$ cat config.mk
export PLATFORM = asap7
export DESIGN_NAME = control_sequencer_flat
export DESIGN_NICKNAME = d
export VERILOG_FILES = /design/src/rtl/control_sequencer_pkg.sv /design/src/rtl/control_sequencer_if.sv /design/src/rtl/control_sequencer_instr_decoder.sv /design/src/rtl/control_sequencer.sv /design/src/flat_wrapper.sv
export SDC_FILE = /design/constraint.sdc
export NUM_CORES = 1
export LEC_CHECK = 0
export BUFFER_PORTS_ARGS = -buffer_cell BUFx2_ASAP7_75t_R
export CORE_ASPECT_RATIO = 0.6
export CORE_UTILIZATION = 48
export CORNER = BC
export DETAILED_ROUTE_END_ITERATION = 12
export GPL_TIMING_DRIVEN = 0
export PLACE_DENSITY = 0.81
export SYNTH_ARGS = -nofsm -noshare
export SYNTH_HDL_FRONTEND = slang
export SYNTH_SLANG_ARGS = --single-unit
export TNS_END_PERCENT = 30
$ cat constraint.sdc
# times in ps, capacitances in fF
create_clock -name clk -period 250 [get_ports clk]
set_input_delay 50 -clock clk [delete_from_list [all_inputs] [get_ports clk]]
set_output_delay 50 -clock clk [all_outputs]
set_load 1 [all_outputs]
$ cat src/rtl/control_sequencer_pkg.sv
// Shared definitions for the control-step sequencer: opcode values, the
// T-state enum, decoder result types and bus-source bit positions.
// Optional feature macro: CTRL_SINGLE_STEP_EN (adds the STEPW state).
package control_sequencer_pkg;

    // Opcode field ir[31:27]
    localparam logic [4:0] OP_NOP  = 5'b00000;
    localparam logic [4:0] OP_AND  = 5'b00001;
    localparam logic [4:0] OP_OR   = 5'b00010;
    localparam logic [4:0] OP_SHR  = 5'b00011;
    localparam logic [4:0] OP_SHRA = 5'b00100;
    localparam logic [4:0] OP_SHL  = 5'b00101;
    localparam logic [4:0] OP_NOT  = 5'b00110;
    localparam logic [4:0] OP_HALT = 5'b11111;

    // Bit positions inside the one-hot bus source select
    localparam int SRC_R0  = 0;
    localparam int SRC_ZLO = 19;
    localparam int SRC_PC  = 20;
    localparam int SRC_MDR = 21;

    typedef enum logic [3:0] {
        S_IDLE,
        S_T0,
        S_T1,
        S_T2,
        S_T3,
        S_T4,
        S_T5,
        S_HALT,
        S_FAULT
`ifdef CTRL_SINGLE_STEP_EN
        , S_STEPW
`endif
    } state_t;

    typedef enum logic [2:0] {
        CLS_NOP,
        CLS_BIN,
        CLS_NOT,
        CLS_HALT,
        CLS_ILL
    } op_class_t;

    typedef enum logic [2:0] {
        ALU_NONE,
        ALU_AND,
        ALU_OR,
        ALU_SHR,
        ALU_SHRA,
        ALU_SHL,
        ALU_NOT
    } alu_op_t;

    typedef struct packed {
        op_class_t   cls;
        alu_op_t     alu;
        logic [15:0] ra_oh;
        logic [15:0] rb_oh;
        logic [15:0] rc_oh;
        logic        legal;
    } decode_t;

    function automatic logic [15:0] reg_onehot(input logic [3:0] r);
        return 16'b1 << r;
    endfunction

endpackage

$ cat src/rtl/control_sequencer_if.sv
// Connection between the control sequencer and the datapath/memory.
//   run, ir, mem_ready           : datapath -> sequencer
//   mem_rd, enc_sel, r_in,
//   y_in, zlo_in, mdr_in,
//   read_mdr, ir_in, pc_inc      : sequencer -> datapath control strobes
//   alu_*                        : ALU op lines (at most one high)
//   halted, fault                : sticky status
// master = sequencer side, slave = datapath side.
interface control_sequencer_if;
    logic        run;
    logic [31:0] ir;
    logic        mem_ready;
    logic        mem_rd;
    logic [31:0] enc_sel;
    logic [15:0] r_in;
    logic        y_in;
    logic        zlo_in;
    logic        mdr_in;
    logic        read_mdr;
    logic        ir_in;
    logic        pc_inc;
    logic        alu_and;
    logic        alu_or;
    logic        alu_not;
    logic        alu_shr;
    logic        alu_shra;
    logic        alu_shl;
    logic        halted;
    logic        fault;

    modport master (
        input  run, ir, mem_ready,
        output mem_rd, enc_sel, r_in, y_in, zlo_in, mdr_in, read_mdr, ir_in,
               pc_inc, alu_and, alu_or, alu_not, alu_shr, alu_shra, alu_shl,
               halted, fault
    );

    modport slave (
        output run, ir, mem_ready,
        input  mem_rd, enc_sel, r_in, y_in, zlo_in, mdr_in, read_mdr, ir_in,
               pc_inc, alu_and, alu_or, alu_not, alu_shr, alu_shra, alu_shl,
               halted, fault
    );
endinterface

$ cat src/rtl/control_sequencer_instr_decoder.sv
// Combinational instruction decoder.
//   ir  : instruction word (op=ir[31:27], ra=ir[26:23], rb=ir[22:19], rc=ir[18:15])
//   dec : operation class, ALU op, one-hot register selects, legal flag
module control_sequencer_instr_decoder
    import control_sequencer_pkg::*;
(
    input  logic [31:0] ir,
    output decode_t     dec
);
    // Low instruction bits carry no control information.
    logic unused_low_bits;
    assign unused_low_bits = ^ir[14:0];

    // NOTE: every field gets a default before the case so no path leaves a
    // value unassigned, which would otherwise infer a latch.
    always_comb begin
        dec.cls   = CLS_ILL;
        dec.alu   = ALU_NONE;
        dec.legal = 1'b1;
        dec.ra_oh = reg_onehot(ir[26:23]);
        dec.rb_oh = reg_onehot(ir[22:19]);
        dec.rc_oh = reg_onehot(ir[18:15]);
        case (ir[31:27])
            OP_NOP:  dec.cls = CLS_NOP;
            OP_AND:  begin dec.cls = CLS_BIN; dec.alu = ALU_AND;  end
            OP_OR:   begin dec.cls = CLS_BIN; dec.alu = ALU_OR;   end
            OP_SHR:  begin dec.cls = CLS_BIN; dec.alu = ALU_SHR;  end
            OP_SHRA: begin dec.cls = CLS_BIN; dec.alu = ALU_SHRA; end
            OP_SHL:  begin dec.cls = CLS_BIN; dec.alu = ALU_SHL;  end
            OP_NOT:  begin dec.cls = CLS_NOT; dec.alu = ALU_NOT;  end
            OP_HALT: dec.cls = CLS_HALT;
            default: dec.legal = 1'b0;
        endcase
    end
endmodule

$ cat src/rtl/control_sequencer.sv
// Control-step sequencer for the bus-based datapath. Steps fetch (T0..T2),
// decode (T3) and execute (T4, T5), waits on mem_ready in T0 with a timeout,
// and parks in HALT or FAULT until clr.
//   clk  : rising-edge clock
//   clr  : synchronous active-high reset
//   step : (only with CTRL_SINGLE_STEP_EN) each rising edge releases one instruction
//   bus  : control_sequencer_if.master (inputs run/ir/mem_ready, all strobes out)
// Parameter MEM_TIMEOUT: T0 cycles allowed without mem_ready before FAULT (1..255).
module control_sequencer
    import control_sequencer_pkg::*;
#(
    parameter int unsigned MEM_TIMEOUT = 15
) (
    input  logic clk,
    input  logic clr,
`ifdef CTRL_SINGLE_STEP_EN
    input  logic step,
`endif
    control_sequencer_if.master bus
);
    localparam logic [7:0] TIMEOUT_LAST = 8'(MEM_TIMEOUT - 1);

    state_t     state, state_nxt;
    logic [7:0] wait_cnt, wait_cnt_nxt;
    decode_t    dec;

    control_sequencer_instr_decoder u_instr_decoder (
        .ir  (bus.ir),
        .dec (dec)
    );

`ifdef CTRL_SINGLE_STEP_EN
    // A rising step seen while an instruction is still running is remembered,
    // so every pulse releases exactly one instruction.
    logic step_q, step_pend, step_go;
    assign step_go = step_pend | (step & ~step_q);
    localparam state_t S_NEXT = S_STEPW;

    always_ff @(posedge clk) begin
        if (clr) begin
            step_q    <= 1'b0;
            step_pend <= 1'b0;
        end else begin
            step_q <= step;
            if (state == S_STEPW && step_go)
                step_pend <= 1'b0;
            else if (step & ~step_q)
                step_pend <= 1'b1;
        end
    end
`else
    localparam state_t S_NEXT = S_T0;
`endif

    // NOTE: state registers use non-blocking assignments so every flop samples
    // pre-edge values regardless of block ordering.
    always_ff @(posedge clk) begin
        if (clr) begin
            state    <= S_IDLE;
            wait_cnt <= '0;
        end else begin
            state    <= state_nxt;
            wait_cnt <= wait_cnt_nxt;
        end
    end

    // Next state. wait_cnt only advances while T0 is stalled; it is zero on
    // every T0 entry. mem_ready is tested first so it beats the timeout.
    always_comb begin
        state_nxt    = state;
        wait_cnt_nxt = '0;
        case (state)
            S_IDLE: if (bus.run) state_nxt = S_NEXT;
            S_T0: begin
                if (bus.mem_ready)
                    state_nxt = S_T1;
                else if (wait_cnt == TIMEOUT_LAST)
                    state_nxt = S_FAULT;
                else
                    wait_cnt_nxt = wait_cnt + 8'd1;
            end
            S_T1: state_nxt = S_T2;
            S_T2: state_nxt = S_T3;
            S_T3: begin
                if (!dec.legal)
                    state_nxt = S_FAULT;
                else case (dec.cls)
                    CLS_BIN, CLS_NOT: state_nxt = S_T4;
                    CLS_HALT:         state_nxt = S_HALT;
                    CLS_NOP:          state_nxt = S_NEXT;
                    default:          state_nxt = S_FAULT;
                endcase
            end
            S_T4: state_nxt = S_T5;
            S_T5: state_nxt = bus.run ? S_NEXT : S_IDLE;
            S_HALT, S_FAULT: state_nxt = state;
`ifdef CTRL_SINGLE_STEP_EN
            S_STEPW: if (step_go) state_nxt = S_T0;
`endif
            default: state_nxt = S_FAULT;
        endcase
    end

    // Moore output decode; operand selects come from the held IR.
    always_comb begin
        bus.mem_rd   = 1'b0;
        bus.enc_sel  = '0;
        bus.r_in     = '0;
        bus.y_in     = 1'b0;
        bus.zlo_in   = 1'b0;
        bus.mdr_in   = 1'b0;
        bus.read_mdr = 1'b0;
        bus.ir_in    = 1'b0;
        bus.pc_inc   = 1'b0;
        bus.alu_and  = 1'b0;
        bus.alu_or   = 1'b0;
        bus.alu_not  = 1'b0;
        bus.alu_shr  = 1'b0;
        bus.alu_shra = 1'b0;
        bus.alu_shl  = 1'b0;
        bus.halted   = 1'b0;
        bus.fault    = 1'b0;
        case (state)
            S_T0: begin
                bus.mem_rd          = 1'b1;
                bus.enc_sel[SRC_PC] = 1'b1;
            end
            S_T1: begin
                bus.read_mdr = 1'b1;
                bus.mdr_in   = 1'b1;
                bus.pc_inc   = 1'b1;
            end
            S_T2: begin
                bus.enc_sel[SRC_MDR] = 1'b1;
                bus.ir_in            = 1'b1;
            end
            S_T3: begin
                // NOT has a single operand and goes straight to the ALU in T4.
                if (dec.cls == CLS_BIN) begin
                    bus.enc_sel[SRC_R0 +: 16] = dec.rb_oh;
                    bus.y_in                  = 1'b1;
                end
            end
            S_T4: begin
                bus.enc_sel[SRC_R0 +: 16] = (dec.cls == CLS_NOT) ? dec.rb_oh : dec.rc_oh;
                bus.zlo_in = 1'b1;
                case (dec.alu)
                    ALU_AND:  bus.alu_and  = 1'b1;
                    ALU_OR:   bus.alu_or   = 1'b1;
                    ALU_SHR:  bus.alu_shr  = 1'b1;
                    ALU_SHRA: bus.alu_shra = 1'b1;
                    ALU_SHL:  bus.alu_shl  = 1'b1;
                    ALU_NOT:  bus.alu_not  = 1'b1;
                    default:  ;
                endcase
            end
            S_T5: begin
                bus.enc_sel[SRC_ZLO] = 1'b1;
                bus.r_in             = dec.ra_oh;
            end
            S_HALT:  bus.halted = 1'b1;
            S_FAULT: bus.fault  = 1'b1;
            default: ;
        endcase
    end
endmodule
$ cat src/flat_wrapper.sv
// flat-port wrapper written by rule: the top's interface ports become plain ports
module control_sequencer_flat import control_sequencer_pkg::*;
#(
    parameter int unsigned MEM_TIMEOUT = 15
)
  (clk, clr, bus_run, bus_ir, bus_mem_ready, bus_mem_rd, bus_enc_sel, bus_r_in, bus_y_in, bus_zlo_in, bus_mdr_in, bus_read_mdr, bus_ir_in, bus_pc_inc, bus_alu_and, bus_alu_or, bus_alu_not, bus_alu_shr, bus_alu_shra, bus_alu_shl, bus_halted, bus_fault);
  control_sequencer_if bus_i ();
  input  logic clk;
  input  logic clr;
  input wire logic [$bits(bus_i.run)-1:0] bus_run;
  input wire logic [$bits(bus_i.ir)-1:0] bus_ir;
  input wire logic [$bits(bus_i.mem_ready)-1:0] bus_mem_ready;
  output wire logic [$bits(bus_i.mem_rd)-1:0] bus_mem_rd;
  output wire logic [$bits(bus_i.enc_sel)-1:0] bus_enc_sel;
  output wire logic [$bits(bus_i.r_in)-1:0] bus_r_in;
  output wire logic [$bits(bus_i.y_in)-1:0] bus_y_in;
  output wire logic [$bits(bus_i.zlo_in)-1:0] bus_zlo_in;
  output wire logic [$bits(bus_i.mdr_in)-1:0] bus_mdr_in;
  output wire logic [$bits(bus_i.read_mdr)-1:0] bus_read_mdr;
  output wire logic [$bits(bus_i.ir_in)-1:0] bus_ir_in;
  output wire logic [$bits(bus_i.pc_inc)-1:0] bus_pc_inc;
  output wire logic [$bits(bus_i.alu_and)-1:0] bus_alu_and;
  output wire logic [$bits(bus_i.alu_or)-1:0] bus_alu_or;
  output wire logic [$bits(bus_i.alu_not)-1:0] bus_alu_not;
  output wire logic [$bits(bus_i.alu_shr)-1:0] bus_alu_shr;
  output wire logic [$bits(bus_i.alu_shra)-1:0] bus_alu_shra;
  output wire logic [$bits(bus_i.alu_shl)-1:0] bus_alu_shl;
  output wire logic [$bits(bus_i.halted)-1:0] bus_halted;
  output wire logic [$bits(bus_i.fault)-1:0] bus_fault;
  assign bus_i.run = bus_run;
  assign bus_i.ir = bus_ir;
  assign bus_i.mem_ready = bus_mem_ready;
  assign bus_mem_rd = bus_i.mem_rd;
  assign bus_enc_sel = bus_i.enc_sel;
  assign bus_r_in = bus_i.r_in;
  assign bus_y_in = bus_i.y_in;
  assign bus_zlo_in = bus_i.zlo_in;
  assign bus_mdr_in = bus_i.mdr_in;
  assign bus_read_mdr = bus_i.read_mdr;
  assign bus_ir_in = bus_i.ir_in;
  assign bus_pc_inc = bus_i.pc_inc;
  assign bus_alu_and = bus_i.alu_and;
  assign bus_alu_or = bus_i.alu_or;
  assign bus_alu_not = bus_i.alu_not;
  assign bus_alu_shr = bus_i.alu_shr;
  assign bus_alu_shra = bus_i.alu_shra;
  assign bus_alu_shl = bus_i.alu_shl;
  assign bus_halted = bus_i.halted;
  assign bus_fault = bus_i.fault;
  control_sequencer #(.MEM_TIMEOUT(MEM_TIMEOUT)) u_core (.clk(clk), .clr(clr), .bus(bus_i));
endmodule
$ cat asap7_excerpts/config.mk
# Excerpt of asap7/config.mk
# A value set with ?= is a default, which the design's own settings replace.
export DONT_USE_CELLS          = *x1p*_ASAP7* *xp*_ASAP7*
export DONT_USE_CELLS          += SDF* ICG*
export PLACE_DENSITY ?= 0.60
export MIN_ROUTING_LAYER       ?= M2
export MIN_CLK_ROUTING_LAYER   ?= M4
export MAX_ROUTING_LAYER       ?= M7
$ cat asap7_excerpts/tech.lef
# Excerpt of asap7/lef/asap7_tech_1x_201209.lef
LAYER M2
  TYPE ROUTING ;
  DIRECTION HORIZONTAL ;
  WIDTH 0.018 ;
  PITCH 0.045 0.036 ;
END M2
LAYER M3
  TYPE ROUTING ;
  DIRECTION VERTICAL ;
  PITCH 0.036 ;
  WIDTH 0.018 ;
END M3
LAYER M4
  TYPE ROUTING ;
  DIRECTION HORIZONTAL ;
  PITCH 0.048 ;
  WIDTH 0.024 ;
END M4
LAYER M5
  TYPE ROUTING ;
  DIRECTION VERTICAL ;
  PITCH 0.048 ;
  WIDTH 0.024 ;
END M5
LAYER M6
  TYPE ROUTING ;
  DIRECTION HORIZONTAL ;
  PITCH 0.064 ;
  WIDTH 0.032 ;
END M6
LAYER M7
  TYPE ROUTING ;
  DIRECTION VERTICAL ;
  PITCH 0.064 ;
  WIDTH 0.032 ;
  TYPE ROUTING ;
  DIRECTION VERTICAL ;
END M7
# Excerpt of asap7/lef/asap7sc7p5t_28_R_1x_220121a.lef
SITE asap7sc7p5t
  CLASS CORE ;
  SIZE 0.054 BY 0.270 ;
END asap7sc7p5t
$ cat asap7_excerpts/setRC.tcl
# Excerpt of asap7/setRC.tcl
# kohm/um and fF/um, for estimates until the routed wires are extracted.
set_layer_rc -layer M2 -resistance 4.62311E-02 -capacitance 1.84542E-01
set_layer_rc -layer M3 -resistance 3.63251E-02 -capacitance 1.53955E-01
set_layer_rc -layer M4 -resistance 2.03083E-02 -capacitance 1.89434E-01
set_layer_rc -layer M5 -resistance 1.93005E-02 -capacitance 1.71593E-01
set_layer_rc -layer M6 -resistance 1.18619E-02 -capacitance 1.76146E-01
set_layer_rc -layer M7 -resistance 1.25311E-02 -capacitance 1.47030E-01
set_wire_rc -signal -resistance 3.23151E-02 -capacitance 1.73323E-01
set_wire_rc -clock -resistance 5.13971E-02 -capacitance 1.44549E-01
$ cat asap7_excerpts/cells.lib
/* Parts of the Liberty data used for synthesis and timing (excerpt, values as in the source).
   Cells: for some kinds of gate, the type with the most total area after synthesis of run 1. Some
   cells of the worst setup path after synthesis of run 1 are included. Some of that path's arcs
   have their delay table, in full. Of an arc's conditions, only those that set its delay on the
   path are kept. Units and nominal conditions, the same in each file, are given once. Everything
   else is left out. */
/* asap7/lib/NLDM/asap7sc7p5t_AO_RVT_FF_nldm_211120.lib.gz */
library (asap7sc7p5t_AO_RVT_FF_nldm_211120) {
  delay_model : table_lookup;
  capacitive_load_unit (1,ff);
  leakage_power_unit : "1pW";
  time_unit : "1ps";
  voltage_unit : "1V";
  nom_temperature : 0;
  nom_voltage : 0.77;
  operating_conditions (PVT_0P77V_0C) {
    process : 1;
    temperature : 0;
    voltage : 0.77;
  }
  lu_table_template (delay_template_7x7_x1) {
    variable_1 : input_net_transition;
    variable_2 : total_output_net_capacitance;
  }
  cell (AO21x1_ASAP7_75t_R) {
    area : 0.08748;
    pin (Y) {
      direction : output;
      function : "(A1 * A2) + (B)";
      timing () {
        related_pin : "B";
        timing_sense : positive_unate;
        timing_type : combinational;
        when : "(!A1 * A2)";
        cell_rise (delay_template_7x7_x1) {
          index_1 ("5, 10, 20, 40, 80, 160, 320");
          index_2 ("0.72, 1.44, 2.88, 5.76, 11.52, 23.04, 46.08");
          values ( \
            "10.343, 12.4777, 16.3956, 24.0208, 39.1377, 69.298, 129.574", \
            "11.8318, 13.9384, 17.8686, 25.4949, 40.6422, 70.8095, 131.094", \
            "13.9533, 16.1035, 20.0729, 27.7224, 42.8609, 73.0289, 133.312", \
            "16.7949, 18.9545, 22.9151, 30.5959, 45.7958, 75.9679, 136.258", \
            "20.3276, 22.5761, 26.5879, 34.2678, 49.4493, 79.7124, 140.036", \
            "24.4726, 26.9243, 31.0385, 38.7229, 53.9251, 84.197, 144.622", \
            "28.6874, 31.5124, 35.9731, 43.7917, 58.9716, 89.3005, 149.705" \
          );
        }
      }
    }
    pin (A1) {
      direction : input;
      capacitance : 0.620008;
      rise_capacitance : 0.620008;
      fall_capacitance : 0.611597;
    }
    pin (A2) {
      direction : input;
      capacitance : 0.634173;
      rise_capacitance : 0.634173;
      fall_capacitance : 0.634001;
    }
    pin (B) {
      direction : input;
      capacitance : 0.634463;
      rise_capacitance : 0.626818;
      fall_capacitance : 0.634463;
    }
  }
}
/* asap7/lib/NLDM/asap7sc7p5t_INVBUF_RVT_FF_nldm_220122.lib.gz */
library (asap7sc7p5t_INVBUF_RVT_FF_nldm_211120) {
  lu_table_template (delay_template_7x7_x1) {
    variable_1 : input_net_transition;
    variable_2 : total_output_net_capacitance;
  }
  cell (BUFx2_ASAP7_75t_R) {
    area : 0.0729;
    leakage_power () {
      value : 86.9786;
    }
    pin (Y) {
      direction : output;
      function : "A";
    }
    pin (A) {
      direction : input;
      capacitance : 0.577042;
      rise_capacitance : 0.577042;
      fall_capacitance : 0.576706;
    }
  }
  cell (BUFx4f_ASAP7_75t_R) {
    area : 0.11664;
    pin (Y) {
      direction : output;
      function : "A";
      timing () {
        related_pin : "A";
        timing_sense : positive_unate;
        timing_type : combinational;
        cell_fall (delay_template_7x7_x1) {
          index_1 ("5, 10, 20, 40, 80, 160, 320");
          index_2 ("2.88, 5.76, 11.52, 23.04, 46.08, 92.16, 184.32");
          values ( \
            "12.8191, 15.0062, 18.7808, 25.7411, 39.3084, 66.2967, 120.204", \
            "14.5053, 16.6978, 20.4654, 27.4395, 41.0018, 67.9863, 121.897", \
            "17.5658, 19.7144, 23.497, 30.4303, 44.0261, 70.997, 124.906", \
            "22.1217, 24.4244, 28.3201, 35.3996, 48.9658, 75.9369, 129.852", \
            "28.497, 30.9928, 35.071, 42.2038, 55.8164, 82.6524, 136.587", \
            "37.385, 40.1285, 44.4614, 51.7337, 65.3104, 92.2917, 146.166", \
            "50.1911, 53.2921, 58.1079, 65.806, 79.5884, 106.472, 160.174" \
          );
        }
      }
    }
    pin (A) {
      direction : input;
      capacitance : 1.08995;
      rise_capacitance : 1.08995;
      fall_capacitance : 1.08939;
    }
  }
}
/* asap7/lib/NLDM/asap7sc7p5t_SIMPLE_RVT_FF_nldm_211120.lib.gz */
library (asap7sc7p5t_SIMPLE_RVT_FF_nldm_250407) {
  lu_table_template (delay_template_7x7) {
    variable_1 : input_net_transition;
    variable_2 : total_output_net_capacitance;
  }
  cell (AND3x1_ASAP7_75t_R) {
    area : 0.08748;
    cell_leakage_power : 64.4823;
    leakage_power () {
      value : 64.4823;
    }
    pin (Y) {
      direction : output;
      function : "(A * B * C)";
    }
    pin (A) {
      direction : input;
      capacitance : 0.653322;
      rise_capacitance : 0.652422;
      fall_capacitance : 0.653322;
    }
    pin (B) {
      direction : input;
      capacitance : 0.612447;
      rise_capacitance : 0.612447;
      fall_capacitance : 0.601276;
    }
    pin (C) {
      direction : input;
      capacitance : 0.645417;
      rise_capacitance : 0.645417;
      fall_capacitance : 0.633478;
    }
  }
  cell (AND4x2_ASAP7_75t_R) {
    area : 0.11664;
    pin (Y) {
      direction : output;
      function : "(A * B * C * D)";
      timing () {
        related_pin : "B";
        timing_sense : positive_unate;
        timing_type : combinational;
        cell_rise (delay_template_7x7) {
          index_1 ("5, 10, 20, 40, 80, 160, 320");
          index_2 ("1.44, 2.88, 5.76, 11.52, 23.04, 46.08, 92.16");
          values ( \
            "25.0869, 28.3533, 33.6849, 42.6622, 58.7168, 89.4469, 150.343", \
            "26.0284, 29.3006, 34.6245, 43.6034, 59.6647, 90.3998, 151.292", \
            "28.0405, 31.3066, 36.6259, 45.605, 61.6656, 92.4086, 153.307", \
            "31.7898, 35.1173, 40.4947, 49.5146, 65.6185, 96.3557, 157.226", \
            "37.4246, 40.7826, 46.2263, 55.3756, 71.7192, 102.561, 163.428", \
            "45.8357, 49.3269, 54.8835, 64.0628, 80.3542, 111.429, 172.51", \
            "57.8999, 61.711, 67.5984, 77.0484, 93.4662, 124.503, 185.355" \
          );
        }
      }
    }
    pin (A) {
      direction : input;
      capacitance : 0.656848;
      rise_capacitance : 0.655768;
      fall_capacitance : 0.656848;
    }
    pin (B) {
      direction : input;
      capacitance : 0.613642;
      rise_capacitance : 0.613642;
      fall_capacitance : 0.602716;
    }
    pin (C) {
      direction : input;
      capacitance : 0.611367;
      rise_capacitance : 0.611367;
      fall_capacitance : 0.600087;
    }
    pin (D) {
      direction : input;
      capacitance : 0.629098;
      rise_capacitance : 0.629098;
      fall_capacitance : 0.616871;
    }
  }
}
/* asap7/lib/NLDM/asap7sc7p5t_SEQ_RVT_FF_nldm_220123.lib */
library (asap7sc7p5t_SEQ_RVT_FF_nldm_220123) {
  cell (DFFHQNx1_ASAP7_75t_R) {
    area : 0.2916;
    leakage_power () {
      value : 150.698;
    }
    pin (QN) {
      direction : output;
      function : "IQN";
    }
    pin (CLK) {
      direction : input;
      capacitance : 0.52201;
      rise_capacitance : 0.517449;
      fall_capacitance : 0.52201;
    }
    pin (D) {
      direction : input;
      capacitance : 0.62135;
      rise_capacitance : 0.62135;
      fall_capacitance : 0.619256;
    }
    ff (IQN,IQNN) {
      clocked_on : "CLK";
      next_state : "!D";
    }
  }
}
---- After elaboration in Yosys (flattened, before gate mapping) ----
Index checks and enable logic that the tools add are counted.
operators by class
  $add $sub $neg .......................... 1
  eq/ne operators ......................... 27
  shift-type cells ........................ 3
  muxes and demuxes ....................... 35
  bitwise logic cells ..................... 2
  reductions and logical operators ........ 9
operators with widths
  cell                                               number
  two-way mux 16 bit                                 3
  left shift 1 x 4 -> 16 bit (first input constant)  3
  one-hot mux 16 bit (2 select lines)                1
  one-hot mux 4 bit (8 select lines)                 1
  two-way mux 1 bit                                  23
  one-hot mux 3 bit (6 select lines)                 1
  == test 4 x 3 -> 1 bit (second input constant)     4
  two-way mux 4 bit                                  4
  == test 5 x 3 -> 1 bit (second input constant)     3
  == test 3 x 2 -> 1 bit (second input constant)     4
  one-hot mux 3 bit (4 select lines)                 1
  one-hot mux 4 bit (3 select lines)                 1
  == test 5 x 2 -> 1 bit (second input constant)     2
  == test 3 bit (second input constant)              3
  adder 8 x 1 -> 8 bit (second input constant)       1
  == test 4 x 2 -> 1 bit (second input constant)     2
  == test 8 x 4 -> 1 bit (second input constant)     1
  OR reduction 8 bit                                 1
  == test 3 x 1 -> 1 bit (second input constant)     2
  == test 5 x 1 -> 1 bit (second input constant)     1
  == test 5 bit (second input constant)              1
  logical NOT 5 bit                                  1
  OR reduction 5 bit                                 1
  == test 4 x 1 -> 1 bit (second input constant)     1
  9 further kinds                                    11
storage, ports and cells
  register bits after elaboration ......... 12
  output and inout port bits .............. 63
  logic and storage cells ................. 79

---- Depth between registers and ports, before layout ----
Gate-level depths: netlist of run 1.
  depth after elaboration ................. 8
  gate-level depth with buffers ........... 7
  gate-level depth less buffers ........... 5

---- By module ----
Synthesis of run 1 repeated with hierarchy kept, for this count alone.
second synthesis, totals
  cell total of the unflattened synthesis .. 264
  area total of the unflattened synthesis .. 26.827 um2
by module, submodules not included
  module                           instances  cells an instance  area an instance (um2)  sequential area each (um2)
  control_sequencer                1          154                17.569                  3.499
  control_sequencer_instr_decoder  1          110                9.258                   0.000

---- Worst setup path after synthesis of run 1 ----
OpenSTA, ideal clock, no wires.
  path type ............................... input -> output
  start point ............................. in bus_ir[27]
  end point ............................... out bus_enc_sel[15]
  data arrival time ....................... 168.0 ps
  required time ........................... 200.0 ps
  slack ................................... 32.0 ps
  stages on the path ...................... 7
  buffers on the path ..................... 2
  cells stage by stage .................... BUFx4f > INVx2 > AND4x2 > BUFx4f > AND3x1 > AO21x1 > AO32x1
on the way
  cells in the longest elaborated chain, start to end .. 6
  elaborated cells between the ends (all ways) .. 15
  those cells by class .................... eq/ne: 9; mux: 4; reduce/logical: 2
RTL lines
  what                                                              line                                                source
  from (decl)                                                       flat_wrapper.sv:11                                  input wire logic [$bits(bus_i.ir)-1:0] bus_ir;
  == test 5 x 3 -> 1 bit, or another cell as far along              control_sequencer_instr_decoder.sv:23               case (ir[31:27])
  OR reduction 5 bit (no source line)                               --
  one-hot mux 3 bit (4 select lines) *                              control_sequencer_instr_decoder.sv:23
  == test 3 x 2 -> 1 bit or == test 3 x 1 -> 1 bit (tied branches)  control_sequencer.sv:145, control_sequencer.sv:139
  two-way mux 16 bit (on tied branches)                             control_sequencer.sv:145, control_sequencer.sv:139
  one-hot mux 16 bit (2 select lines) *                             control_sequencer.sv:123                            case (state)
  to (decl)                                                         flat_wrapper.sv:14                                  output wire logic [$bits(bus_i.enc_sel)-1:0] bus_enc_sel;
Mark *: on every way between the ends. The rest lies on a longest branch, timed or not.

---- Final worst setup path of run 1 ----
  start point ............................. reg u_core.state[2]
  end point ............................... out bus_enc_sel[10]
on the way
  cells in the longest elaborated chain, start to end .. 2
  elaborated cells between the ends (all ways) .. 3
  those cells by class .................... eq/ne: 2; mux: 1
RTL lines
  what                                   line                      source
  from (decl)                            control_sequencer.sv:23   state_t state, state_nxt;
  from (signal assigned)                 control_sequencer.sv:62   state <= state_nxt;
  == test 4 x 3 -> 1 bit                 control_sequencer.sv:123
  one-hot mux 16 bit (2 select lines) *  control_sequencer.sv:123
Marks and branches as above.

---- Cells and area after synthesis of run 1, for the excerpt's cell types ----
instances and area
  cell              number  area (um2)
  DFFHQNx1          12      3.499
  AND3x1            38      3.324
  BUFx2             26      1.895
  AO21x1            14      1.225
  BUFx4f            3       0.350
  AND4x2            2       0.233
  other types (28)  145     13.866
  all cells         240     24.392

---- Slew, load and delay along the worst setup path after synthesis of run 1 ----
OpenSTA, ideal clock, no wires.
launch
  path type ............................... input -> output
  input arrival ........................... 50.0 ps
arcs
  cell    pins   transitions  input transition (ps)  fanout  load (fF)  cell delay (ps)  output arrival (ps)
  BUFx4f  A->Y   fall->fall   0.0                    8       6.02       13.5             63.5
  INVx2   A->Y   fall->rise   10.8                   3       1.75       6.9              70.4
  AND4x2  B->Y   rise->rise   8.1                    6       4.14       31.3             101.7
  BUFx4f  A->Y   rise->rise   20.3                   10      6.49       19.4             121.1
  AND3x1  A->Y   rise->rise   13.1                   1       0.63       17.8             138.8
  AO21x1  B->Y   rise->rise   8.7                    1       0.49       10.7             149.6
  AO32x1  B1->Y  rise->rise   6.7                    1       1.00       18.4             168.0
end of the path
  data arrival time ....................... 168.0 ps
  required time ........................... 200.0 ps
  slack ................................... 32.0 ps

==> results of run 1 <==
==> worst max-delay path, cell delays in order (launching register included) <==
cell and delay, ps:
DFFHQNx1 42, INVx2 11, AND4x2 27, AND4x2 32, BUFx6f 15, AO21x1 11
AO33x2 21, BUFx3 13
==> routing by layer <==
layer / up-vias / share of wire (%) / GRT usage (%)
M1: 999 / - / -
M2: 1258 / 39 / 23.44
M3: 262 / 39 / 13.91
M4: 35 / 19 / 4.149
M5: 0 / 3.4 / 2.064
M6: 0 / 0 / 0
M7: - / 0 / 0
==> state kept, by name, indices dropped and copies added (netlist names) <==
signal	flops
u_core.state	4
u_core.wait_cnt	8
==> path summary, 6_finish.rpt <==
| path | from | to | cells past startpoint |
|---|---|---|---|
| max | u_core.state[2]$_SDFFE_PP0P_ | bus_enc_sel[10] | 7 |
| min | clr | u_core.state[2]$_SDFFE_PP0P_ | 3 |
| max reg2reg | u_core.state[1]$_SDFFE_PP0P_ | u_core.state[0]$_SDFFE_PP0P_ | 7 |
| min reg2reg | u_core.wait_cnt[3]$_SDFF_PP0_ | u_core.wait_cnt[3]$_SDFF_PP0_ | 2 |
==> power by group through the flow <==
stage                     clock network, mW  registers [mW]  logic (mW)
final                                0.0397          0.0972       0.191
after global routing                 0.0418          0.0980       0.199
after CTS                            0.0394          0.0951       0.199
after detailed placement                  0          0.0975       0.183
after global placement                    0          0.0973       0.183
after floorplan                           0          0.0965       0.148
==> Yosys cell counts, drive strengths merged <==
cell type   n  area, sq um
AND2       28        2.508
AND3       38        3.324
AND4       15        1.560
AND5        6       0.6998
AO21       19        1.735
AO22        1       0.1312
AO32        8       0.9331
AO33        2       0.2916
AOI21       1       0.1166
AOI22       1       0.1458
BUF        35        3.003
DFFHQN     12        3.499
INV        19       0.9040
NAND2       7       0.6124
NAND3       2       0.3208
NOR2       15        1.371
OA21       12        1.225
OA211       2       0.2333
OAI21       1       0.1166
OR2         3       0.2624
OR3         6       0.5249
OR4         1       0.1021
OR5         2       0.2479
TIELO       1      0.04374
XOR2        3       0.4811
==> through the flow <==
stage / power [mW] / cell area [sq um] / TNS (ps) / setup slack, ps / hold WS, ps
2_1_floorplan: 0.2442 / 24.92 / 0 / 31.98 / 45.72
3_3_place_gp: 0.2798 / 30.60 / 0 / 4.053 / 47.19
3_5_place_dp: 0.2809 / 30.60 / 0 / 3.108 / 47.99
4_1_cts: 0.3334 / 31.86 / -36.27 / -5.672 / 37.60
5_1_grt: 0.3390 / 32.43 / -120.7 / -9.493 / 36.38
6_report: 0.3284 / 32.43 / -22.99 / -3.740 / 37.47
==> cell type report <==
class	instances	area, sq um
multi-input combinational	173	17.32
fill	288	16.85
timing repair buffer	72	5.730
sequential	12	3.499
buffer	34	3.018
tap	40	1.166
inverter	19	0.9040
tie	13	0.5686
clock buffer	3	0.2187
==> kinds of logic (layout without fill, tap and decap cells) <==
family | after synthesis | in the layout
other | 1 | 13
buffers and inverters | 54 | 128
and+or+nand+nor | 123 | 123
xor gates and xnor gates | 3 | 3
AOI/OAI and AO/OA | 47 | 47
DFF | 12 | 12
==> what timing repair did <==
action | 4_1_cts | 5_1_grt
gates resized for setup | 11 | 21
setup buffers | 8 | 1
endpoints found under the setup margin | 21 | 35
pin swaps | 2 | 7
gates cloned | 0 | 1
==> results.tsv, run 1 <==
stage	metric	value	unit
power	Cell Pwr Density	10130	mW/mm^2
power	clock power share	12.1	%
sta	final setup skew	1.591	ps
sta	Max Slew Vio Count	0	
layout	layout cell share with drive strength beyond 1	55.52	%
yosys	Syn. warnings	1	
die	row count	20	
sta	Fmax achieved	3941	MHz
die	# IOs	99	
sta	Tcrit/Tclk final	101.5	%
sta	final worst setup slack	-3.740	ps
die	CORE AREA	49.28	sq um
yosys	compound-gate portion of the synthesized area	20.20	%
layout	commonest non-fill, non-tap cell in the layout	BUFx2	
sta	minimum clock period	253.7	ps
drt	DRC	0	
power	Psw	126.2	uW
critical_path	Worst EP required	200	ps
clock_tree	CTS hold repair buffers	0	
sta	Worst slew margin	86.85	%
min_path	HP Class	in2reg	
sta	RSZ-0062 raised after global routing	yes	
yosys	synthesized area	24.39	sq um
clock_tree	CTS tree	built	
drt	wl on M2	248	um
placed_design	placed instance count	354	
clock_tree	clock tree buffer depth	2	
critical_path	CP Capture Type	primary output	
clock_tree	CTS root buffer	BUFx2	
yosys	Netlist cell types	34	
sta	Slew @ Worst Pin	42.09	ps
layout	n_diodes	0	
die	Die Height	7.522	um
die	Initial Util	49.50	%
global_routing	Total GRT Usage	8.800	%
power	Sw Ratio	38.44	%
yosys	Adder-Cell Fraction of Synth Area	0	%
drt	post-DR wirelength/cell	1.760	um
critical_path	Worst Setup Path Type	reg2out	
yosys	post-synthesis sequential area ratio	14.35	%
drt	DRT iter0 DRCs	84	
yosys	largest family of logic cells by synthesized area	simple AND/OR/NAND/NOR gates	
placed_design	number of I/O port buffers	62	
clock_tree	clk sinks	12	
layout	P&R area growth vs syn	32.94	%
power	Comb pwr share	58.3	%
clock_tree	Num CTS Buffers	3	
yosys	simple-gate portion of the synthesized area	47.28	%
global_routing	first-pass GRT wire length	991	um
layout	most frequent cells in the layout	BUFx2, AND3x1, AND2x2	
layout	final core utilization	65.80	%
clock_tree	Worst-Skew Late Latency	30	ps
critical_path	Critical Path AT	204	ps
power	worst vdd ir	0.003892	V
sta	Hold Vio Cnt, Final	0	
critical_path	R2R Setup Slk	56	ps
power	Internal Dissipation	202.1	uW
status	failing checks	setup timing	
drt	vias per inst	6.978	
layout	Nets	364	
global_routing	total congestion overflow	0	
yosys	XOR/XNOR share of the synthesized area	1.973	%
clock_tree	Reg clk slew, reported paths	16	ps
power	register share of total power	29.6	%
die	die width	11.20	um
global_routing	vias in the first global route	2219	
placed_design	routability congestion estimate	0.5274	
yosys	Syn Inst Count	240	
drt	M3 wire len	252	um
die	die area	84.27	sq um
global_routing	largest net degree at the start of global routing	11	
yosys	#FFs+latches synth	12	
status	status	finished, violations left	
placed_design	DP HPWL	498.4	um
drt	via count	2554	
drt	First-pass DRT Iterations	3	
drt	post-route ant nets	0	
sta	final setup fails	12	
flow_run	Max-Cap Viols	0	
yosys	Avg Cell Area, Syn	0.1016	sq um
drt	routed wire length	644	um
drt	length of routed M4 wiring	120	um
layout	Non-Filler Instances	366	
critical_path	maximum fanout along the worst path	4	
clock_tree	H-tree Lvls	1	
power	Leak	24.49	nW
critical_path	startpoint types	flip-flop	
Note: power is estimated with default switching activity, not from simulation.
==> run 2, diff against run 1 <==
- PLACE_DENSITY: 0.81 -> not set
- PLACE_DENSITY_LB_ADDON: not set -> 0.15
==> run 2 against run 1 <==
Effect of this change:
- the run still ends with setup timing unresolved
- critical path depth stayed put
- via count fell by 0.47%
- fmax about the same
- setup slack improved by 0.063 ps
- sequential power is 3.2% lower
- wire length fell by 0.31%
- utilization down 0.53 points
- cell count decreased by 0.55%
- global-route usage up 0.19 points
- combinational power rose by 8%
- highest routed layer unchanged
- largest power group unchanged
==> results.tsv, run 2 (same netlist as run 1, synthesis figures left out) <==
stage	metric	value	unit	change
status	status	finished, violations left		unchanged
status	failing checks	setup timing		unchanged
layout	n_diodes	0		unchanged
power	Leak	23.97	nW	was 24.49 nW
placed_design	pre-CTS WS	3.824	ps	was 3.108 ps
sta	final setup skew	1.983	ps	was 1.591 ps
sta	Max Slew Vio Count	0		unchanged
die	# IOs	99		unchanged
placed_design	number of I/O port buffers	62		unchanged
power	Psw	128.6	uW	was 126.2 uW
drt	post-DR wirelength/cell	1.764	um	was 1.760 um
layout	Sequential cell area	3.499	sq um	unchanged
global_routing	Total GRT Usage	8.993	%	was 8.800%
critical_path	worst setup path start	u_core.state[0]$_SDFFE_PP0P_		was u_core.state[2]$_SDFFE_PP0P_
placed_design	DP HPWL	510.5	um	was 498.4 um
clock_tree	Worst-Skew Late Latency	30	ps	about the same
layout	Largest register FFs	8		unchanged
die	Die Height	7.522	um	unchanged
clock_tree	Num CTS Buffers	3		unchanged
sta	final worst setup slack	-3.677	ps	was -3.740 ps
layout	footprint of the multi-input gates	17.44	sq um	was 17.32 sq um
sta	minimum clock period	253.7	ps	about the same
sta	Worst slew margin	86.39	%	was 86.85%
clock_tree	CTS tree	built		unchanged
critical_path	CP Capture Type	primary output		unchanged
power	Internal Dissipation	211.5	uW	was 202.1 uW
die	row count	20		unchanged
critical_path	CP peak stage delay	40	ps	was 42 ps
drt	vias per inst	6.984		was 6.978
layout	layout cell share with drive strength beyond 1	54.63	%	was 55.52%
layout	commonest non-fill, non-tap cell in the layout	BUFx2		unchanged
power	Sw Ratio	37.82	%	was 38.44%
power	clock power share	11.7	%	was 12.1%
drt	post-route ant nets	0		unchanged
clock_tree	H-tree Lvls	1		unchanged
flow_run	Max-Cap Viols	0		unchanged
placed_design	routability congestion estimate	0.5614		was 0.5274
critical_path	startpoint types	flip-flop		unchanged
layout	most frequent cells in the layout	BUFx2, AND3x1, AND2x2		unchanged
critical_path	Worst Setup Path Type	reg2out		unchanged
placed_design	placed instance count	354		unchanged
power	Cell Pwr Density	10580	mW/mm^2	was 10130 mW/mm^2
sta	Slew @ Worst Pin	43.54	ps	was 42.09 ps
clock_tree	clk sinks	12		unchanged
critical_path	maximum fanout along the worst path	6		was 4
power	worst vdd ir	0.003826	V	was 0.003892 V
drt	DRT iter0 DRCs	38		was 84
global_routing	first-pass GRT wire length	1.016	mm	was 991 um
die	die area	84.27	sq um	unchanged
sta	Hold Vio Cnt, Final	0		unchanged
sta	Fmax achieved	3942	MHz	was 3941 MHz
sta	RSZ-0062 raised after global routing	yes		unchanged
layout	Top Registers	u_core.wait_cnt x8, u_core.state x4		unchanged
drt	routed wire length	642	um	was 644 um
power	register share of total power	27.7	%	was 29.6%
clock_tree	CTS root buffer	BUFx2		unchanged
layout	P&R area growth vs syn	31.86	%	was 32.94%
critical_path	Most Frequent Cell on Critical Path	BUFx6f		was AND4x2
sta	final setup fails	8		was 12
critical_path	worst reg2reg startpoint	u_core.state[0]$_SDFFE_PP0P_		was u_core.state[1]$_SDFFE_PP0P_
drt	DRC	0		unchanged
layout	Non-Filler Instances	364		was 366
layout	Nets	362		was 364
critical_path	CP delay by family, top	simple AND/OR/NAND/NOR gates		unchanged
die	die width	11.20	um	unchanged
clock_tree	Reg clk slew, reported paths	16	ps	about the same
min_path	worst hold start	clr		unchanged
critical_path	slowest CP cell	DFFHQNx1		unchanged
power	Comb pwr share	60.6	%	was 58.3%
critical_path	worst path cell trace	BUFx6f > AND4x1 > AND4x2 > BUFx6f > OA21x2 > AO21x2 > BUFx3		was INVx2 > AND4x2 > AND4x2 > BUFx6f > AO21x1 > AO33x2 > BUFx3
die	Initial Util	49.50	%	unchanged
drt	via count	2542		was 2554
sta	Tcrit/Tclk final	101.5	%	about the same
die	CORE AREA	49.28	sq um	unchanged
global_routing	vias in the first global route	2216		was 2219
global_routing	total congestion overflow	0		unchanged
layout	Fillers	310		was 288
drt	First-pass DRT Iterations	2		was 3
min_path	HP Class	in2reg		unchanged
layout	most flop-heavy register	u_core.wait_cnt		unchanged
clock_tree	clock tree buffer depth	2		unchanged
critical_path	Critical Path AT	204	ps	about the same
critical_path	WP buf/inv	3		unchanged
global_routing	largest net degree at the start of global routing	11		unchanged
critical_path	Worst EP required	200	ps	about the same
run 2: cell count changes in the layout (fill, tap and decap cells not counted), sizes merged:
cell,before,now
BUF,109,107
run 2: path summary, 6_finish.rpt:
path                                                       to  slack, ps  depth (start not counted)
worst max-delay path                           bus_enc_sel[2]         -4                          7
worst min register to register  u_core.wait_cnt[6]$_SDFF_PP0_         49                          2
worst max register to register   u_core.state[0]$_SDFFE_PP0P_         60                          8
worst min-delay path             u_core.state[2]$_SDFFE_PP0P_         39                          3
run 2: worst reg2reg max path, stage by stage, from the launching register on:
cell	delay, ps
DFFHQNx1	39
BUFx6f	16
BUFx3	15
BUFx3	16
AND3x1	14
AO22x1	21
AOI22x1	16
AND5x1	31
OA21x2	17
run 2: per-stage QoR:
| stage | power (mW) | hold slack, ps | area, sq um | util (%) | setup TNS [ps] |
|---|---|---|---|---|---|
| after floorplan | 0.2442 | 45.72 | 24.92 | - | 0 |
| after global placement | 0.2800 | 47.20 | 30.60 | 62.10 | 0 |
| after detailed placement | 0.2810 | 48.61 | 30.60 | 62.10 | 0 |
| after CTS | 0.3349 | 39.43 | 31.68 | 64.29 | -15.91 |
| after global routing | 0.3521 | 38.51 | 32.16 | 65.27 | -81.61 |
| final | 0.3401 | 39.23 | 32.16 | 65.27 | -13.45 |
run 2: power groups by stage:
stage,clock [mW],combinational [mW],sequential (mW)
after global routing,0.0431,0.214,0.0946
final,0.0398,0.206,0.0941
after global placement,0,0.183,0.0971
after CTS,0.0405,0.200,0.0940
after floorplan,0,0.148,0.0965
after detailed placement,0,0.184,0.0971
run 2: repair_timing:
item	CTS	global route
resized for setup	13	7
endpoints found under the setup margin	21	31
pin swaps	3	3
setup buffers	6	2
hold endpoints to repair	0	0
hold buffers	0	0
gates cloned	1	0
run 2: area by class of cell:
cell class / count / area share (%)
inverter: 19 / 2.811
tap: 40 / 3.626
timing repair buffer: 70 / 16.46
tie: 13 / 1.768
sequential: 12 / 10.88
buffer: 34 / 9.565
clock buffer: 3 / 0.6800
multi-input combinational: 173 / 54.22
run 2: per-layer routing:
| layer | up-vias | routed length [um] | GRT usage, % |
|---|---|---|---|
| M3 | 245 | 234 | 14.02 |
| M1 | 995 | - | - |
| M2 | 1268 | 248 | 23.94 |
| M7 | - | 0 | 0 |
| M6 | 0 | 0 | 0 |
| M5 | 0 | 25 | 1.863 |
| M4 | 34 | 134 | 4.727 |
==> run 3, diff against run 2 <==
- CORE_ASPECT_RATIO: 0.6 -> not set
- TNS_END_PERCENT: 30 -> not set
==> run 3 against run 2 <==
Effect of this change:
- the run still ends with setup timing unresolved
- fmax fell by 0.55%
- flip-flop and latch count did not move
- critical path type unchanged
- cell count rose by 4.4%
- sequential share of layout area fell by 0.21 points
- power fell by 0.41%
- final area rose by 2.0%
- setup slack got worse by 1.4 ps
- register-to-register slack improved by 4 ps
- critical path depth did not move
- die area fell by 1.1%
==> results.tsv, run 3 (same netlist as run 1, synthesis figures left out) <==
stage	metric	value	unit	change
drt	top routing layer used	M5		unchanged
global_routing	Total GRT Usage	8.570	%	was 8.993%
die	CORE AREA	49.66	sq um	was 49.28 sq um
sta	Hold Vio Cnt, Final	0		unchanged
layout	n_diodes	0		unchanged
critical_path	Critical Path AT	205	ps	was 204 ps
drt	length of routed M4 wiring	77	um	was 134 um
layout	layout cell share with drive strength beyond 1	54.57	%	was 54.63%
power	Leak	24.41	nW	was 23.97 nW
die	Die Height	9.128	um	was 7.522 um
global_routing	total congestion overflow	0		unchanged
sta	Slew @ Worst Pin	41.09	ps	was 43.54 ps
power	Cell Pwr Density	10330	mW/mm^2	was 10580 mW/mm^2
drt	routed wire length	589	um	was 642 um
critical_path	worst setup path start	u_core.state[0]$_SDFFE_PP0P_		unchanged
critical_path	startpoint types	flip-flop		unchanged
layout	Nets	366		was 362
placed_design	routability congestion estimate	0.5407		was 0.5614
clock_tree	clk sinks	12		unchanged
critical_path	R2R Setup Slk	64	ps	was 60 ps
critical_path	Worst Setup Path Type	reg2out		unchanged
critical_path	CP Capture Type	primary output		unchanged
layout	P&R area growth vs syn	34.49	%	was 31.86%
sta	final setup skew	1.562	ps	was 1.983 ps
placed_design	DP HPWL	461.9	um	was 510.5 um
clock_tree	Worst-Skew Late Latency	29	ps	was 30 ps
drt	DRT iter0 DRCs	64		was 38
clock_tree	CTS root buffer	BUFx2		unchanged
layout	most flop-heavy register	u_core.wait_cnt		unchanged
layout	Largest register FFs	8		unchanged
drt	post-route ant nets	0		unchanged
critical_path	Worst Setup EP	bus_enc_sel[2]		unchanged
sta	final worst setup slack	-5.076	ps	was -3.677 ps
power	Pwr Total	338.7	uW	was 340.1 uW
layout	commonest non-fill, non-tap cell in the layout	BUFx2		unchanged
clock_tree	Num CTS Buffers	3		unchanged
flow_run	Max-Cap Viols	0		unchanged
drt	post-DR wirelength/cell	1.550	um	was 1.764 um
die	# IOs	99		unchanged
sta	minimum clock period	255.1	ps	was 253.7 ps
status	failing checks	setup timing		unchanged
drt	wl on M2	233	um	was 248 um
sta	Fmax achieved	3920	MHz	was 3942 MHz
status	status	finished, violations left		unchanged
layout	Top Registers	u_core.wait_cnt x8, u_core.state x4		unchanged
power	worst vdd ir	0.002786	V	was 0.003826 V
clock_tree	CTS tree	built		unchanged
sta	Max Slew Vio Count	0		unchanged
drt	First-pass DRT Iterations	2		unchanged
clock_tree	H-tree Lvls	1		unchanged
drt	DRC	0		unchanged
clock_tree	clock tree buffer depth	2		unchanged
critical_path	r2r endpoint	u_core.wait_cnt[7]$_SDFF_PP0_		was u_core.state[0]$_SDFFE_PP0P_
die	row count	26		was 20
sta	Worst slew margin	87.16	%	was 86.39%
layout	most frequent cells in the layout	BUFx2, AND3x1, AND2x2		unchanged
drt	via count	2446		was 2542
sta	Tcrit/Tclk final	102.0	%	was 101.5%
critical_path	r2r worst-path depth	5		was 8
global_routing	first-pass GRT wire length	973	um	was 1.016 mm
placed_design	pre-CTS WS	3.824	ps	about the same
critical_path	Worst EP required	200	ps	about the same
die	die width	9.128	um	was 11.20 um
min_path	HP Class	in2reg		unchanged
drt	M3 wire len	255	um	was 234 um
clock_tree	Reg clk slew, reported paths	15	ps	was 16 ps
critical_path	worst reg2reg startpoint	u_core.wait_cnt[0]$_SDFF_PP0_		was u_core.state[0]$_SDFFE_PP0P_
global_routing	largest net degree at the start of global routing	11		unchanged
sta	RSZ-0062 raised after global routing	yes		unchanged
die	Initial Util	49.12	%	was 49.50%
placed_design	number of I/O port buffers	62		unchanged
global_routing	vias in the first global route	2189		was 2216
drt	vias per inst	6.437		was 6.984
critical_path	maximum fanout along the worst path	10		was 6
sta	final setup fails	12		was 8
sta	setup TNS	-41.46	ps	was -13.45 ps
die	die area	83.32	sq um	was 84.27 sq um
==> run 3: cell count changes in the layout (fill, tap and decap cells not counted) <==
cell | previous run | this run
AND3x4 | 4 | 1
BUFx2 | 85 | 77
AND5x1 | 6 | 5
AND4x1 | 11 | 12
BUFx3 | 13 | 25
AND5x2 | 0 | 1
AND3x2 | 0 | 1
AND4x2 | 4 | 3
AND3x1 | 34 | 36
==> run 3: area by class of cell <==
cell class              instances  area (sq um)
tie cells                      13        0.5686
repair buffers                 74         5.817
multi-input cells             173         17.26
well taps                      52         1.516
plain buffers                  34         3.018
flip-flops and latches         12         3.499
fillers                       320         16.85
inverters                      19        0.9040
clock buffers                   3        0.2187
==> run 3: how the worst min path moves through the flow <==
stage / start / end / cells past startpoint
2_1_floorplan: u_core.wait_cnt[3]$_SDFF_PP0_ / u_core.wait_cnt[3]$_SDFF_PP0_ / 2
3_3_place_gp: u_core.wait_cnt[3]$_SDFF_PP0_ / u_core.wait_cnt[3]$_SDFF_PP0_ / 2
3_5_place_dp: u_core.wait_cnt[3]$_SDFF_PP0_ / u_core.wait_cnt[3]$_SDFF_PP0_ / 2
5_1_grt: clr / u_core.state[2]$_SDFFE_PP0P_ / 3
4_1_cts: clr / u_core.state[2]$_SDFFE_PP0P_ / 3
6_report: clr / u_core.state[2]$_SDFFE_PP0P_ / 3
==> run 3: timing repair <==
action,in CTS,in global routing
endpoints found under the setup margin,21,37
pin swaps,2,4
setup buffers,7,4
gates cloned,1,0
hold buffers,0,0
resized for setup,11,11
==> run 3: stage by stage <==
step | std cells | hold slack [ps] | util [%] | cell area [sq um]
after floorplan | 252 | 45.72 | - | 24.92
after global placement | 366 | 46.70 | 62.33 | 30.95
after detailed placement | 366 | 47.28 | 62.33 | 30.95
after CTS | 377 | 37.82 | 64.53 | 32.05
after global routing | 380 | 37.27 | 66.06 | 32.81
final | 380 | 38.22 | 66.06 | 32.81
==> run 3: critical path, cell delays in order (launching register included) <==
cell	delay, ps
DFFHQNx1	40
BUFx6f	15
AND4x1	28
AND4x2	30
BUFx6f	17
OA21x2	18
AO21x2	15
BUFx3	12
==> run 3: layer usage <==
layer / track usage [%] / vias to the layer above
M7: 0 / -
M6: 0 / 0
M5: 2.302 / 0
M4: 3.784 / 36
M3: 14.94 / 183
M2: 20.84 / 1224
M1: - / 1003
==> run 3: power breakdown <==
part	total (mW)	internal, mW	switching, mW
Combinational	0.206	0.110	0.0961
Clock	0.0386	0.0162	0.0224
Sequential	0.0941	0.0868	0.00729
Total	0.339	0.213	0.126
